**src/rtl/hazard_ctrl_pkg.sv**
```systemverilog
// Shared encodings for the hazard controller: forwarding selects, stage
// indices and the forwarding priority helper.
package hazard_ctrl_pkg;

  localparam logic [1:0] FWD_EXE     = 2'd0;
  localparam logic [1:0] FWD_MEM_ALU = 2'd1;
  localparam logic [1:0] FWD_MEM_LD  = 2'd2;
  localparam logic [1:0] FWD_REG     = 2'd3;

  localparam int STG_IF  = 0;
  localparam int STG_ID  = 1;
  localparam int STG_EXE = 2;
  localparam int STG_MEM = 3;
  localparam int STG_WB  = 4;
  localparam int NUM_STG = 5;

  // The younger producer (EXE) shadows the older one (MEM).
  function automatic logic [1:0] fwd_pick(input logic exe_hit, input logic exe_ld,
                                          input logic mem_hit, input logic mem_ld);
    logic [1:0] sel;
    sel = FWD_REG;
    if (exe_hit) begin
      sel = exe_ld ? FWD_MEM_LD : FWD_EXE;
    end else if (mem_hit) begin
      sel = mem_ld ? FWD_MEM_LD : FWD_MEM_ALU;
    end
    return sel;
  endfunction

endpackage

```
**src/rtl/hazard_ctrl_mdu_scoreboard.sv**
```systemverilog
// Tracks in-flight multiply/divide results; a slot stops blocking in the cycle
// its countdown expires so the same cycle can reuse it.
module mdu_scoreboard
  import hazard_ctrl_pkg::*;
#(
  parameter int REG_AW    = 5,
  parameter int MDU_LAT   = 4,
  parameter int MDU_SLOTS = 2
) (
  input  logic              clk,
  input  logic              rst,
  input  logic              advance,
  input  logic              issue,
  input  logic [REG_AW-1:0] issue_addr,
  input  logic [REG_AW-1:0] rs_addr,
  input  logic [REG_AW-1:0] rt_addr,
  input  logic [REG_AW-1:0] wd_addr,
  output logic              rs_hit,
  output logic              rt_hit,
  output logic              wd_hit,
  output logic              full
);

  localparam int CW = $clog2(MDU_LAT + 1);

  logic [MDU_SLOTS-1:0] valid;
  logic [REG_AW-1:0]    slot_addr [MDU_SLOTS];
  logic [CW-1:0]        cnt       [MDU_SLOTS];
  logic [MDU_SLOTS-1:0] busy;
  logic [MDU_SLOTS-1:0] free_sel;
  logic                 found;

  always_comb begin
    busy   = '0;
    rs_hit = 1'b0;
    rt_hit = 1'b0;
    wd_hit = 1'b0;
    for (int i = 0; i < MDU_SLOTS; i++) begin
      busy[i] = valid[i] && !(advance && cnt[i] == CW'(1));
      if (busy[i] && slot_addr[i] == rs_addr) rs_hit = 1'b1;
      if (busy[i] && slot_addr[i] == rt_addr) rt_hit = 1'b1;
      if (busy[i] && slot_addr[i] == wd_addr) wd_hit = 1'b1;
    end
  end

  assign full = &busy;

  always_comb begin
    free_sel = '0;
    found    = 1'b0;
    for (int i = 0; i < MDU_SLOTS; i++) begin
      if (!busy[i] && !found) begin
        free_sel[i] = 1'b1;
        found       = 1'b1;
      end
    end
  end

  always_ff @(posedge clk) begin
    if (rst) begin
      valid <= '0;
      for (int i = 0; i < MDU_SLOTS; i++) begin
        slot_addr[i] <= '0;
        cnt[i]       <= '0;
      end
    end else begin
      for (int i = 0; i < MDU_SLOTS; i++) begin
        if (issue && free_sel[i]) begin
          valid[i]     <= 1'b1;
          slot_addr[i] <= issue_addr;
          cnt[i]       <= CW'(MDU_LAT);
        end else if (advance && valid[i]) begin
          cnt[i] <= cnt[i] - CW'(1);
          if (cnt[i] == CW'(1)) valid[i] <= 1'b0;
        end
      end
    end
  end

endmodule

```
**src/rtl/hazard_ctrl.sv**
```systemverilog
// Hazard/stall controller for the 5-stage core: forwarding, load-use and MDU
// stalls, per-stage rst/en. Optional single-step debug hold: HAZARD_DEBUG_STEP_EN.
module hazard_ctrl
  import hazard_ctrl_pkg::*;
#(
  parameter int REG_AW      = 5,
  parameter int MDU_LAT     = 4,
  parameter int MDU_SLOTS   = 2,
  parameter int DELAY_SLOT  = 0,
  parameter int STALL_CNT_W = 16
) (
  input  logic                   clk,
  input  logic                   rst,
  input  logic [REG_AW-1:0]      id_rs_addr,
  input  logic [REG_AW-1:0]      id_rt_addr,
  input  logic [REG_AW-1:0]      id_wd_addr,
  input  logic                   id_rs_used,
  input  logic                   id_rt_used,
  input  logic                   id_is_store,
  input  logic                   id_wen,
  input  logic                   id_mdu,
  input  logic [REG_AW-1:0]      exe_wd_addr,
  input  logic [REG_AW-1:0]      mem_wd_addr,
  input  logic                   exe_wen,
  input  logic                   exe_mem_ren,
  input  logic                   mem_wen,
  input  logic                   mem_mem_ren,
  input  logic                   inst_stall,
  input  logic                   mem_stall,
  input  logic                   jump_en,
`ifdef HAZARD_DEBUG_STEP_EN
  input  logic                   debug_en,
  input  logic                   debug_step,
`endif
  output logic [1:0]             fwd_a,
  output logic [1:0]             fwd_b,
  output logic                   fwd_m,
  output logic [NUM_STG-1:0]     stg_rst,
  output logic [NUM_STG-1:0]     stg_en,
  output logic                   mdu_full,
  output logic [STALL_CNT_W-1:0] stall_cnt
);

  logic rs_exe, rs_mem, rt_exe, rt_mem;
  logic load_use, sb_stall, hold, advance, issue;
  logic sb_rs_hit, sb_rt_hit, sb_wd_hit;

  assign rs_exe = id_rs_used && id_rs_addr != '0 && exe_wen && exe_wd_addr == id_rs_addr;
  assign rs_mem = id_rs_used && id_rs_addr != '0 && mem_wen && mem_wd_addr == id_rs_addr;
  assign rt_exe = id_rt_used && id_rt_addr != '0 && exe_wen && exe_wd_addr == id_rt_addr;
  assign rt_mem = id_rt_used && id_rt_addr != '0 && mem_wen && mem_wd_addr == id_rt_addr;

  assign fwd_a = fwd_pick(rs_exe, exe_mem_ren, rs_mem, mem_mem_ren);
  assign fwd_b = fwd_pick(rt_exe, exe_mem_ren, rt_mem, mem_mem_ren);

  // Store data is not needed until MEM, so a load ahead of it forwards there.
  assign fwd_m    = rt_exe && exe_mem_ren && id_is_store;
  assign load_use = (rs_exe && exe_mem_ren) || (rt_exe && exe_mem_ren && !id_is_store);

  assign sb_stall = (id_rs_used && sb_rs_hit) || (id_rt_used && sb_rt_hit) ||
                    (id_wen && sb_wd_hit) || (id_mdu && mdu_full);

`ifdef HAZARD_DEBUG_STEP_EN
  logic debug_step_prev;

  always_ff @(posedge clk) begin
    if (rst) debug_step_prev <= 1'b0;
    else     debug_step_prev <= debug_step;
  end

  assign hold = debug_en && !(debug_step && !debug_step_prev);
`else
  assign hold = 1'b0;
`endif

  always_comb begin
    stg_rst = '0;
    stg_en  = '1;
    if (rst) begin
      stg_rst = '1;
    end else if (hold) begin
      stg_en = '0;
    end else if (inst_stall) begin
      stg_en[STG_IF]   = 1'b0;
      stg_en[STG_ID]   = 1'b0;
      stg_rst[STG_EXE] = 1'b1;
    end else if (mem_stall) begin
      stg_en[STG_IF]  = 1'b0;
      stg_en[STG_ID]  = 1'b0;
      stg_en[STG_EXE] = 1'b0;
      stg_rst[STG_WB] = 1'b1;
    end else if (load_use || sb_stall) begin
      stg_en[STG_IF]   = 1'b0;
      stg_en[STG_ID]   = 1'b0;
      stg_rst[STG_EXE] = 1'b1;
    end else if (jump_en && DELAY_SLOT == 0) begin
      stg_rst[STG_ID] = 1'b1;
    end
  end

  assign advance = !mem_stall && !hold;
  assign issue   = id_mdu && stg_en[STG_ID] && !stg_rst[STG_EXE] && id_wd_addr != '0;

  mdu_scoreboard #(
    .REG_AW    (REG_AW),
    .MDU_LAT   (MDU_LAT),
    .MDU_SLOTS (MDU_SLOTS)
  ) u_sb (
    .clk        (clk),
    .rst        (rst),
    .advance    (advance),
    .issue      (issue),
    .issue_addr (id_wd_addr),
    .rs_addr    (id_rs_addr),
    .rt_addr    (id_rt_addr),
    .wd_addr    (id_wd_addr),
    .rs_hit     (sb_rs_hit),
    .rt_hit     (sb_rt_hit),
    .wd_hit     (sb_wd_hit),
    .full       (mdu_full)
  );

  always_ff @(posedge clk) begin
    if (rst) begin
      stall_cnt <= '0;
    end else if (!stg_en[STG_IF] && !hold && stall_cnt != '1) begin
      stall_cnt <= stall_cnt + STALL_CNT_W'(1);
    end
  end

endmodule

```
**config.mk**
```make
export PLATFORM = ihp-sg13g2
export DESIGN_NAME = hazard_ctrl
export DESIGN_NICKNAME = d
export VERILOG_FILES = /design/src/rtl/hazard_ctrl_pkg.sv /design/src/rtl/hazard_ctrl_mdu_scoreboard.sv /design/src/rtl/hazard_ctrl.sv
export SDC_FILE = /design/constraint.sdc
export NUM_CORES = 1
export LEC_CHECK = 0
export ABC_AREA = 1
export BUFFER_PORTS_ARGS = -buffer_cell sg13g2_buf_2
export CAP_MARGIN = 20
export CORE_UTILIZATION = 43
export CTS_CLUSTER_SIZE = 7
export DETAILED_ROUTE_END_ITERATION = 7
export PLACE_DENSITY = 0.7
export SLEW_MARGIN = 25
export SYNTH_ARGS = -nofsm -noshare
export SYNTH_HDL_FRONTEND = slang
export SYNTH_SLANG_ARGS = --single-unit
```
**constraint.sdc**
```tcl
create_clock -name clk -period 1.9 [get_ports clk]
set_input_delay 0.19 -clock clk [delete_from_list [all_inputs] [get_ports clk]]
set_output_delay 0.19 -clock clk [all_outputs]
set_load 0.01 [all_outputs]
```
==> flow_summary_export.csv, run 1 <==
group,metric,value,unit
critical_path,crit_path_end_kind,"output port",
timing,setup_violations,0,
die,dieArea,0.0197,mm2
routing,routed_via_density,5.20,
clocking,clk_latency,0.22,ns
synthesis,yosys_register_bits,34,
die,start_util,44.5,%
global_route,globalRouteOverflowTotal,0,
timing,rsz0062_at_grt,"false",
hold_path,min_delay_worst_endpoint,"u_sb.slot_addr[0][8]",
die,coreArea,0.0107,mm2
power_and_ir_drop,p_leak,329,nW
synthesis,synth.avg_cell_area,13.3,um2
clocking,clk_path_buf_depth,2,
clocking,postCtsSetupBuffers,0,
critical_path,required,1.71,ns
global_route,antenna_found_initial,0,
routing,ant_nets,0,
hold_path,min_path_cells,4,
hold_path,hold_class,"in -> reg",
critical_path,cp.arrival,1.41,ns
finish,mostFrequentLayoutCell,"nand2_1",
power_and_ir_drop,ir_worst_vdd,2890,uV
clocking,clkTransAtPathRegs,0.04,ns
critical_path,cp_slowest_stage_delay,0.21,ns
critical_path,r2r-start,"u_sb.cnt[0][0]",
synthesis,synth-main-ff-cell,"dfrbpq_1",
finish,drive_gt1_share,24.5,%
global_route,grt_max_degree,9,
critical_path,path_cells,"inv_1, nor2_2, nand2_1, nand2_2, nor2_1, nand2_1, a21oi_1, nor2_1, nand3_1, o21ai_1, buf_2",
finish,layout.nets,509,
timing,hold_viol_final,0,
global_route,grtUsageTotal,7.15,%
critical_path,worst_path_max_delay_cell,"dfrbpq_1",
routing,drt_wl_total,9930,um
critical_path,crit_fanout,6,
synthesis,synth_cell_types,27,
die,rows,27,
clocking,clockRootBuffer,"buf_4",
synthesis,synth_area,0.00478,mm2
synthesis,netlist.area_leader.share,34.9,%
global_route,grt_pass1_vias,2591,
timing,worst_pin_slew,0.272,ns
timing,relSlewSlack,89.2,%
synthesis,ys_seq_area_share,34.9,%
hold_path,hp-start,"id_wd_addr[3]",
timing,skew,0.00547,ns
die,io-pin-count,71,
synthesis,yosys_warnings,1,
placement,dp_hpwl,8280,um
synthesis,synth.area.top_cells,"dfrbpq_1 (35%), xnor2_1 (12%), nand2_1 (11%)",
finish,area_growth,20.8,%
placement,globalplace.congestion,0.485,
global_route,grt_first_pass_wirelength,15900,um
timing,max_freq,627,MHz
clocking,tritoncts,"built",
timing,post-route-min-period,1.60,ns
timing,whs,0.251,ns
power_and_ir_drop,p_per_area,267,mW/mm2
routing,drc,0,
finish,layout.cells.non_filler,474,
critical_path,reg2regPathDepth,15,
timing,slew_violations,0,
clocking,htreeDepth,3,
critical_path,regToRegSetupSlack,0.31,ns
critical_path,start_kind,"flip-flop",
routing,routedWlPerCell,21.0,um
synthesis,syn_inst,358,
critical_path,r2r_end,"stall_cnt[8]",
finish,most-common-layout-cells,"nand2_1 (70), buf_2 (68), xnor2_1 (39), inv_1 (36), tiehi (36)",
die,die_w,140,um
routing,drt_iter0_drc,145,
timing,finalSetupTns,0,ns
synthesis,yosysTopAreaCell,"dfrbpq_1",
status,status,"completed",
clocking,post_cts_resized,0,
placement,portBuffers,68,
clocking,numCtsBuffers,9,
timing,period_share,84.0,%
routing,vias,2467,
placement,dp_cells,459,
timing,drv_fanout,0,
critical_path,critical_path_class,"reg -> out",
clocking,cts_hold_buf,0,
routing,dr.pass1.iters,4,
finish,diodes,0,
die,tap_cells,0,
clocking,cts.sinks,34,
die,die_h,140,um
run,maxCapViolations,0,
critical_path,crit_family,"simple AND/OR/NAND/NOR gates",
critical_path,worst-path-buf-inv,2,
flip-flops by register name, indices dropped and copies added (netlist names):
| signal | count |
|---|---|
| stall_cnt | 16 |
| u_sb.slot_addr | 10 |
| u_sb.cnt | 6 |
| u_sb.valid | 2 |
layer usage:
metal / GRT usage [%] / vias to the layer above / wire, um
Metal5: 0 / - / 0
Metal1: - / 1345 / -
Metal3: 11.3 / 37 / 4430
Metal4: 0 / 0 / 141
Metal2: 18.0 / 1085 / 5360
report_power, final:
part           internal, mW  switching [mW]  total [mW]
combinational        0.0818           0.109       0.191
sequential            0.983         0.00916       0.992
clock                 0.183           0.175       0.358
worst reg2reg max path, delay by kind of cell (launching register included):
family,cells,stage delay [ns]
simple gates,10,0.85
flops,1,0.21
compound gates,2,0.12
buf+inv,3,0.28
metrics by stage:
stage                     power (mW)  util [%]  setup WS [ns]  instance area [um2]
after global placement          1.19      52.3          0.190                 5610
after CTS                       1.55      53.8          0.283                 5770
after detailed placement        1.19      52.3          0.161                 5610
after global routing            1.61      53.8          0.111                 5770
after floorplan                 1.11         -          0.499                 5030
final                           1.54      53.8          0.305                 5770
worst max path at each step:
stage	endpoint	cells past startpoint	start
3_3_place_gp	stall_cnt[3]	13	id_rt_addr[0]
2_1_floorplan	stall_cnt[14]	13	stall_cnt[0]
3_5_place_dp	stall_cnt[3]	13	id_rt_addr[0]
4_1_cts	stg_rst[1]	13	u_sb.cnt[0][0]
5_1_grt	stall_cnt[8]	17	u_sb.cnt[0][0]
6_report	stg_rst[1]	11	u_sb.cnt[0][0]
synthesized netlist by cell type (7+ instances only):
master,number
nand2_2,19
buf_1,9
nand3_1,24
xnor2_1,39
o21ai_1,12
inv_1,30
xor2_1,20
nand2_1,70
dfrbpq_1,34
a21oi_1,16
nor3_1,7
nor2b_1,8
nor2_1,33
a21oi_2,10
area by class of cell:
cell class,instances,area (um2)
Clock inverter,6,32.7
Sequential cell,34,1670
Inverter,30,163
Multi-Input combinational cell,281,2830
Tie cell,36,261
Clock buffer,9,131
Fill cell,651,4960
Timing Repair Buffer,78,689
cell families after synthesis:
group	Yosys count	share of synthesized area (%)
AOI/OAI and AO/OA	40	8.81
xor gates and xnor gates	59	17.9
buffers and inverters	42	5.77
DFF	34	34.9
other	1	0.152
and+or+nand+nor	182	32.5
Note: power is estimated with default switching activity, not from simulation.
==> run 2: changes to the inputs <==
ABC_AREA = 0   (was 1)
PLACE_DENSITY = 0.71   (was 0.7)
clock period = 1.6 ns   (was 1.9 ns; I/O delays follow)
==> run 2 against run 1 <==
Compared with the run above:
- final cell count shrank 5.5%
- synthesized area shrank 5.8%
- largest cell class unchanged
- worst setup slack worse by 0.40 ns
- worst hold slack worse by 0.15 ns
- clock power up 20%
- the run now ends with setup timing unresolved
==> flow_summary_export.csv, run 2 <==
group,metric,value,unit
status,status,"complete, but fails checks",
status,violations,"setup timing",
placement,globalplace.congestion,0.513,
finish,drive_gt1_share,24.3,%
global_route,busiest_layer,"Metal2",
synthesis,synth.area.top_cells,"dfrbpq_1 (37%), xor2_1 (12%), xnor2_1 (6.1%)",
synthesis,yosys_register_bits,34,
global_route,grtUsageTotal,7.35,%
timing,slew_violations,0,
synthesis,synthTopCellsByCount,"xor2_1 (36), dfrbpq_1 (34), a21oi_1 (25), o21ai_1 (20), xnor2_1 (19)",
timing,period_share,106,%
routing,routedWlPerCell,22.7,um
synthesis,synth_compound_area_share,9.64,%
critical_path,cpMostUsedCell,"buf_8",
critical_path,path_cells,"nor2b_2, a21oi_2, buf_1, nand4_1, nand3_1, nor4_2, buf_8, buf_8, a21o_1, buf_2",
placement,dp_hpwl,8180,um
timing,post-route-min-period,1.69,ns
clocking,cts.sinks,34,
timing,rsz0062_at_grt,"true",
clocking,cts_hold_buf,0,
finish,seq_area,0.00168,mm2
critical_path,cp.arrival,1.53,ns
global_route,grt_max_degree,9,
synthesis,yosys_warnings,1,
die,rows,26,
finish,top_register,"stall_cnt",
timing,skew,0.00516,ns
placement,dpl_cell_area,0.00563,mm2
routing,drt_wl_total,10200,um
routing,drt_iter0_drc,138,
finish,finalInstanceArea,0.00599,mm2
global_route,globalRouteOverflowTotal,0,
power_and_ir_drop,p_leak,279,nW
finish,most-common-layout-cells,"buf_2 (79), xor2_1 (36), tiehi (36), buf_1 (34), dfrbpq_1 (27)",
finish,layout.nets,483,
timing,setup_ws,-0.0938,ns
synthesis,yosysTopAreaCell,"dfrbpq_1",
finish,final_util,59.9,%
synthesis,synth_area,0.00450,mm2
global_route,grt_pass1_vias,2594,
critical_path,critical_path_class,"reg -> out",
critical_path,cp_slowest_stage_delay,0.25,ns
finish,layout.cells.non_filler,448,
clocking,htreeDepth,3,
hold_path,hold_class,"in -> reg",
timing,hold_viol_final,0,
synthesis,syn_inst,293,
finish,reg_top3,"stall_cnt: 16 flops, u_sb.slot_addr: 10 flops, u_sb.cnt: 6 flops",
power_and_ir_drop,p_comb_share,13.2,%
die,tap_cells,0,
critical_path,crit_path_end_kind,"output port",
synthesis,ys_seq_area_share,37.0,%
critical_path,required,1.44,ns
routing,drc,0,
synthesis,synth-main-ff-cell,"dfrbpq_1",
run,maxCapViolations,0,
critical_path,start_kind,"flip-flop",
synthesis,synth_comb_area_leader,"simple AND/OR/NAND/NOR gates",
timing,max_freq,590,MHz
global_route,use_metal2,18.4,%
timing,worst_pin_slew,0.238,ns
die,start_util,45.0,%
finish,largest_reg_flops,16,
synthesis,synthMuxAreaShare,4.44,%
global_route,use_metal3,11.8,%
finish,diodes,0,
routing,vias,2457,
placement,portBuffers,68,
routing,dr.pass1.iters,4,
routing,routed_via_density,5.48,
critical_path,crit_fanout,4,
synthesis,synth_cell_types,26,
clocking,clkTransAtPathRegs,0.04,ns
timing,relSlewSlack,90.5,%
synthesis,netlist.area_leader.share,37.0,%
die,dieArea,0.0188,mm2
global_route,grtUsagemetal4,0,%
power_and_ir_drop,p_int,1.50,mW
clocking,clk_latency,0.22,ns
timing,drv_fanout,0,
synthesis,synth_xor_area_share,17.7,%
clocking,tritoncts,"built",
global_route,grt_first_pass_wirelength,16000,um
power_and_ir_drop,p_clk_share,23.2,%
timing,whs,0.104,ns
synthesis,yosysMostFrequentCell,"xor2_1",
critical_path,worst_path_max_delay_cell,"nor4_2",
finish,mostFrequentLayoutCell,"buf_2",
finish,area_growth,33.2,%
global_route,antenna_found_initial,0,
power_and_ir_drop,p_sw_share,18.7,%
finish,num-fill-cells,566,
power_and_ir_drop,p_per_area,308,mW/mm2
clocking,clockRootBuffer,"buf_4",
die,coreArea,0.0100,mm2
clocking,numCtsBuffers,9,
die,die_w,137,um
routing,ant_nets,0,
power_and_ir_drop,ir_worst_vdd,4810,uV
timing,setup_violations,8,
die,io-pin-count,71,
synthesis,synth_simple_gate_area_share,27.3,%
critical_path,worst-path-buf-inv,4,
synthesis,synth.avg_cell_area,15.4,um2
placement,dp_cells,424,
power_and_ir_drop,power_switching,0.344,mW
finish,multi_input_area,0.00269,mm2
critical_path,crit_family,"simple AND/OR/NAND/NOR gates",
clocking,clk_path_buf_depth,2,
power_and_ir_drop,seq_power_share,63.5,%
die,die_h,137,um
run 2: changes by cell type in the layout (fill, tap and decap cells not counted), sizes merged, moves of 16 or more:
cell / before / now
nor2: 36 / 9
inv: 36 / 16
xor2: 20 / 36
xnor2: 39 / 19
nand2: 89 / 9
buf: 87 / 129
run 2: final cells by class:
cell class                 count  area share (%)
tie                           36            4.36
multi-input combinational    233            44.9
timing repair buffer         120            19.0
inverter                      10           0.909
sequential                    34            28.0
clock inverter                 6           0.545
clock buffer                   9            2.18
run 2: cells by family (layout without fill, tap and decap cells):
group                     after synthesis  in the layout
and+or+nand+nor                       120            120
other                                   1             36
AOI/OAI and AO/OA                      47             47
buffers and inverters                  25            145
xor gates and xnor gates               55             55
DFF                                    34             34
muxes                                  11             11
run 2: worst register-to-register path: cells and delay by family (launching register included):
family	cells	stage delay, ns
multiplexers	1	0.14
flip-flops	1	0.19
AO/OA/AOI/OAI	1	0.09
AND/OR/NAND/NOR	5	0.71
buffers and inverters	3	0.39
run 2: final timing paths:
check / start / to / slack (ns) / cells after the start
setup / recovery: u_sb.cnt[1][0] / stg_rst[1] / -0.09 / 10
hold / removal: rst / stall_cnt[12] / 0.10 / 2
setup reg to reg: u_sb.cnt[1][0] / u_sb.slot_addr[0][8] / -0.03 / 10
hold reg to reg: stall_cnt[13] / stall_cnt[13] / 0.33 / 2
run 2: timing repair:
item,4_1_cts,5_1_grt
endpoints found under the setup margin,3,38
gates resized for setup,7,17
pin swaps,5,7
setup buffers,6,4
run 2: power groups by stage:
stage | clock network [mW] | registers (mW) | logic (mW)
floorplan | 0 | 1.19 | 0.110
global placement | 0 | 1.18 | 0.219
detailed placement | 0 | 1.18 | 0.225
CTS | 0.438 | 1.17 | 0.236
global route | 0.481 | 1.17 | 0.267
finish | 0.429 | 1.17 | 0.244
run 2: stage by stage:
step                total power, mW  setup TNS, ns  setup slack (ns)
floorplan                      1.30              0            0.0149
global placement               1.40         -0.189           -0.0592
detailed placement             1.41         -0.528           -0.0814
CTS                            1.84         -0.299           -0.0939
global route                   1.92          -2.45            -0.197
finish                         1.85         -0.348           -0.0938
run 2: per-layer routing:
layer   wire length (um)  share of wire [%]  vias up
Metal5                 0                  0        -
Metal4               125                1.2        0
Metal3              4480                 44       32
Metal2              5580                 55     1103
Metal1                 -                  -     1322
==> run 3: changes to the inputs <==
BUFFER_PORTS_ARGS = not set   (was -buffer_cell sg13g2_buf_2)
DONT_BUFFER_PORTS = 1   (was not set)
PLACE_DENSITY = 0.63   (was 0.71)
==> run 3 against run 2 <==
Compared with the run above:
- the flow now finishes without violations
- sequential share of layout area rose by 3.9 points
- final cell count down 18%
- register-to-register slack better by 0.10 ns
- combinational power shrank 36%
- critical endpoint is now stg_en[1]
==> flow_summary_export.csv, run 3 (same netlist as run 2, synthesis figures left out) <==
group,metric,value,unit
critical_path,required,1.44,ns
power_and_ir_drop,p_clk_share,24.3,%
run,maxCapViolations,0,
finish,area_growth,17.3,%
timing,max_freq,648,MHz
routing,ant_nets,0,
global_route,grt_pass1_vias,2160,
die,start_util,45.0,%
die,die_h,137,um
power_and_ir_drop,seq_power_share,66.8,%
finish,reg_top3,"stall_cnt: 16 flops, u_sb.slot_addr: 10 flops, u_sb.cnt: 6 flops",
timing,finalSetupTns,0,ns
power_and_ir_drop,total_power,1.75,mW
routing,routed_via_density,5.96,
clocking,cts.sinks,34,
die,dieArea,0.0188,mm2
finish,final_util,52.7,%
finish,layout.nets,403,
global_route,globalRouteOverflowTotal,0,
placement,portBuffers,0,
critical_path,cp.arrival,1.38,ns
routing,wl_metal2,5080,um
timing,slew_violations,0,
hold_path,hold_class,"in -> reg",
routing,routedWlPerCell,25.7,um
clocking,tritoncts,"built",
die,coreArea,0.0100,mm2
placement,globalplace.congestion,0.536,
clocking,clkTransAtPathRegs,0.04,ns
routing,drt_wl_total,9450,um
routing,drc,0,
status,status,"completed",
critical_path,critical_path_class,"reg -> out",
die,tap_cells,0,
die,rows,26,
timing,whs,0.0279,ns
die,die_w,137,um
clocking,clockRootBuffer,"buf_4",
clocking,numCtsBuffers,9,
power_and_ir_drop,p_leak,316,nW
timing,skew,0.00346,ns
timing,rsz0062_at_grt,"true",
finish,multi_input_area,0.00275,mm2
clocking,htreeDepth,3,
finish,num-fill-cells,579,
global_route,grtUsageTotal,6.66,%
finish,top_register,"stall_cnt",
routing,vias,2195,
power_and_ir_drop,power_switching,0.293,mW
finish,most-common-layout-cells,"xor2_1 (36), tiehi (36), buf_1 (28), dfrbpq_1 (25), a21oi_1 (21)",
routing,dr_wl_metal4,77,um
global_route,grt_first_pass_wirelength,14200,um
timing,setup_violations,0,
timing,worst_pin_slew,0.246,ns
critical_path,crit_fanout,5,
finish,diodes,0,
power_and_ir_drop,ir_worst_vdd,5200,uV
finish,largest_reg_flops,16,
timing,relSlewSlack,90.2,%
power_and_ir_drop,p_sw_share,16.7,%
timing,hold_viol_final,0,
die,io-pin-count,71,
routing,drt_iter0_drc,90,
clocking,clk_latency,0.22,ns
timing,period_share,96.4,%
critical_path,crit_path_end_kind,"output port",
power_and_ir_drop,p_int,1.46,mW
routing,dr.pass1.iters,4,
global_route,antenna_found_initial,0,
routing,dr.max_layer_used,"Metal4",
timing,post-route-min-period,1.54,ns
power_and_ir_drop,p_per_area,332,mW/mm2
routing,wl_metal3,4290,um
power_and_ir_drop,p_comb_share,8.9,%
critical_path,start_kind,"flip-flop",
finish,drive_gt1_share,10.3,%
global_route,grt_max_degree,38,
finish,seq_area,0.00168,mm2
placement,dp_hpwl,6820,um
timing,drv_fanout,0,
clocking,clk_path_buf_depth,2,
-- run 3: changes by cell type in the layout (fill, tap and decap cells not counted), sizes merged --
| cell | before | now |
|---|---|---|
| dlygate4sd3 | 0 | 5 |
| buf | 129 | 44 |
-- run 3: final cells by class --
cell class,instances,share of cell area [%]
multi-input cells,233,52.0
flip-flops and latches,34,31.9
repair buffers,40,6.98
tie cells,36,4.95
clock buffers,9,2.48
inverters,10,1.03
clock inverters,6,0.619
-- run 3: routing by layer --
metal,vias up,global-route usage (%)
Metal5,-,0
Metal3,20,10.5
Metal1,1163,-
Metal4,0,0
Metal2,1012,16.9
-- run 3: worst max-delay path, cell delays in order, from the launching register on --
cell and delay [ns]:
dfrbpq_1 0.24, xor2_1 0.15, nor4_2 0.06, nand4_1 0.06, nand4_1 0.16, nor4_2 0.16
buf_2 0.14, buf_8 0.08, or2_1 0.13
-- run 3: power by group through the flow --
stage	clock (mW)	sequential, mW	combinational (mW)
final	0.426	1.17	0.156
after global routing	0.482	1.17	0.173
after CTS	0.438	1.17	0.133
after detailed placement	0	1.18	0.127
after global placement	0	1.18	0.126
after floorplan	0	1.19	0.110
-- run 3: final timing paths --
path	from	end	slack, ns	cells past startpoint
setup / recovery	u_sb.slot_addr[0][6]	stg_en[1]	0.06	8
hold / removal	rst	u_sb.cnt[0][2]	0.03	1
setup reg to reg	u_sb.slot_addr[0][6]	stall_cnt[3]	0.07	12
hold reg to reg	stall_cnt[7]	stall_cnt[7]	0.37	2
-- run 3: per-stage QoR --
step | worst slack (ns) | instances | area, um2
final | 0.0570 | 368 | 5270
after global routing | -0.101 | 368 | 5270
after CTS | 0.00334 | 355 | 5070
after detailed placement | 0.0321 | 336 | 4810
after global placement | 0.0122 | 336 | 4810
after floorplan | 0.0149 | 328 | 4750
-- run 3: repair_timing --
| action | CTS | global route |
|---|---|---|
| hold buffers | 0 | 5 |
| setup endpoints to repair | 3 | 29 |
| hold endpoints to repair | 0 | 1 |
| pin swaps | 6 | 12 |
| setup buffers | 4 | 9 |
| gates resized for setup | 11 | 17 |
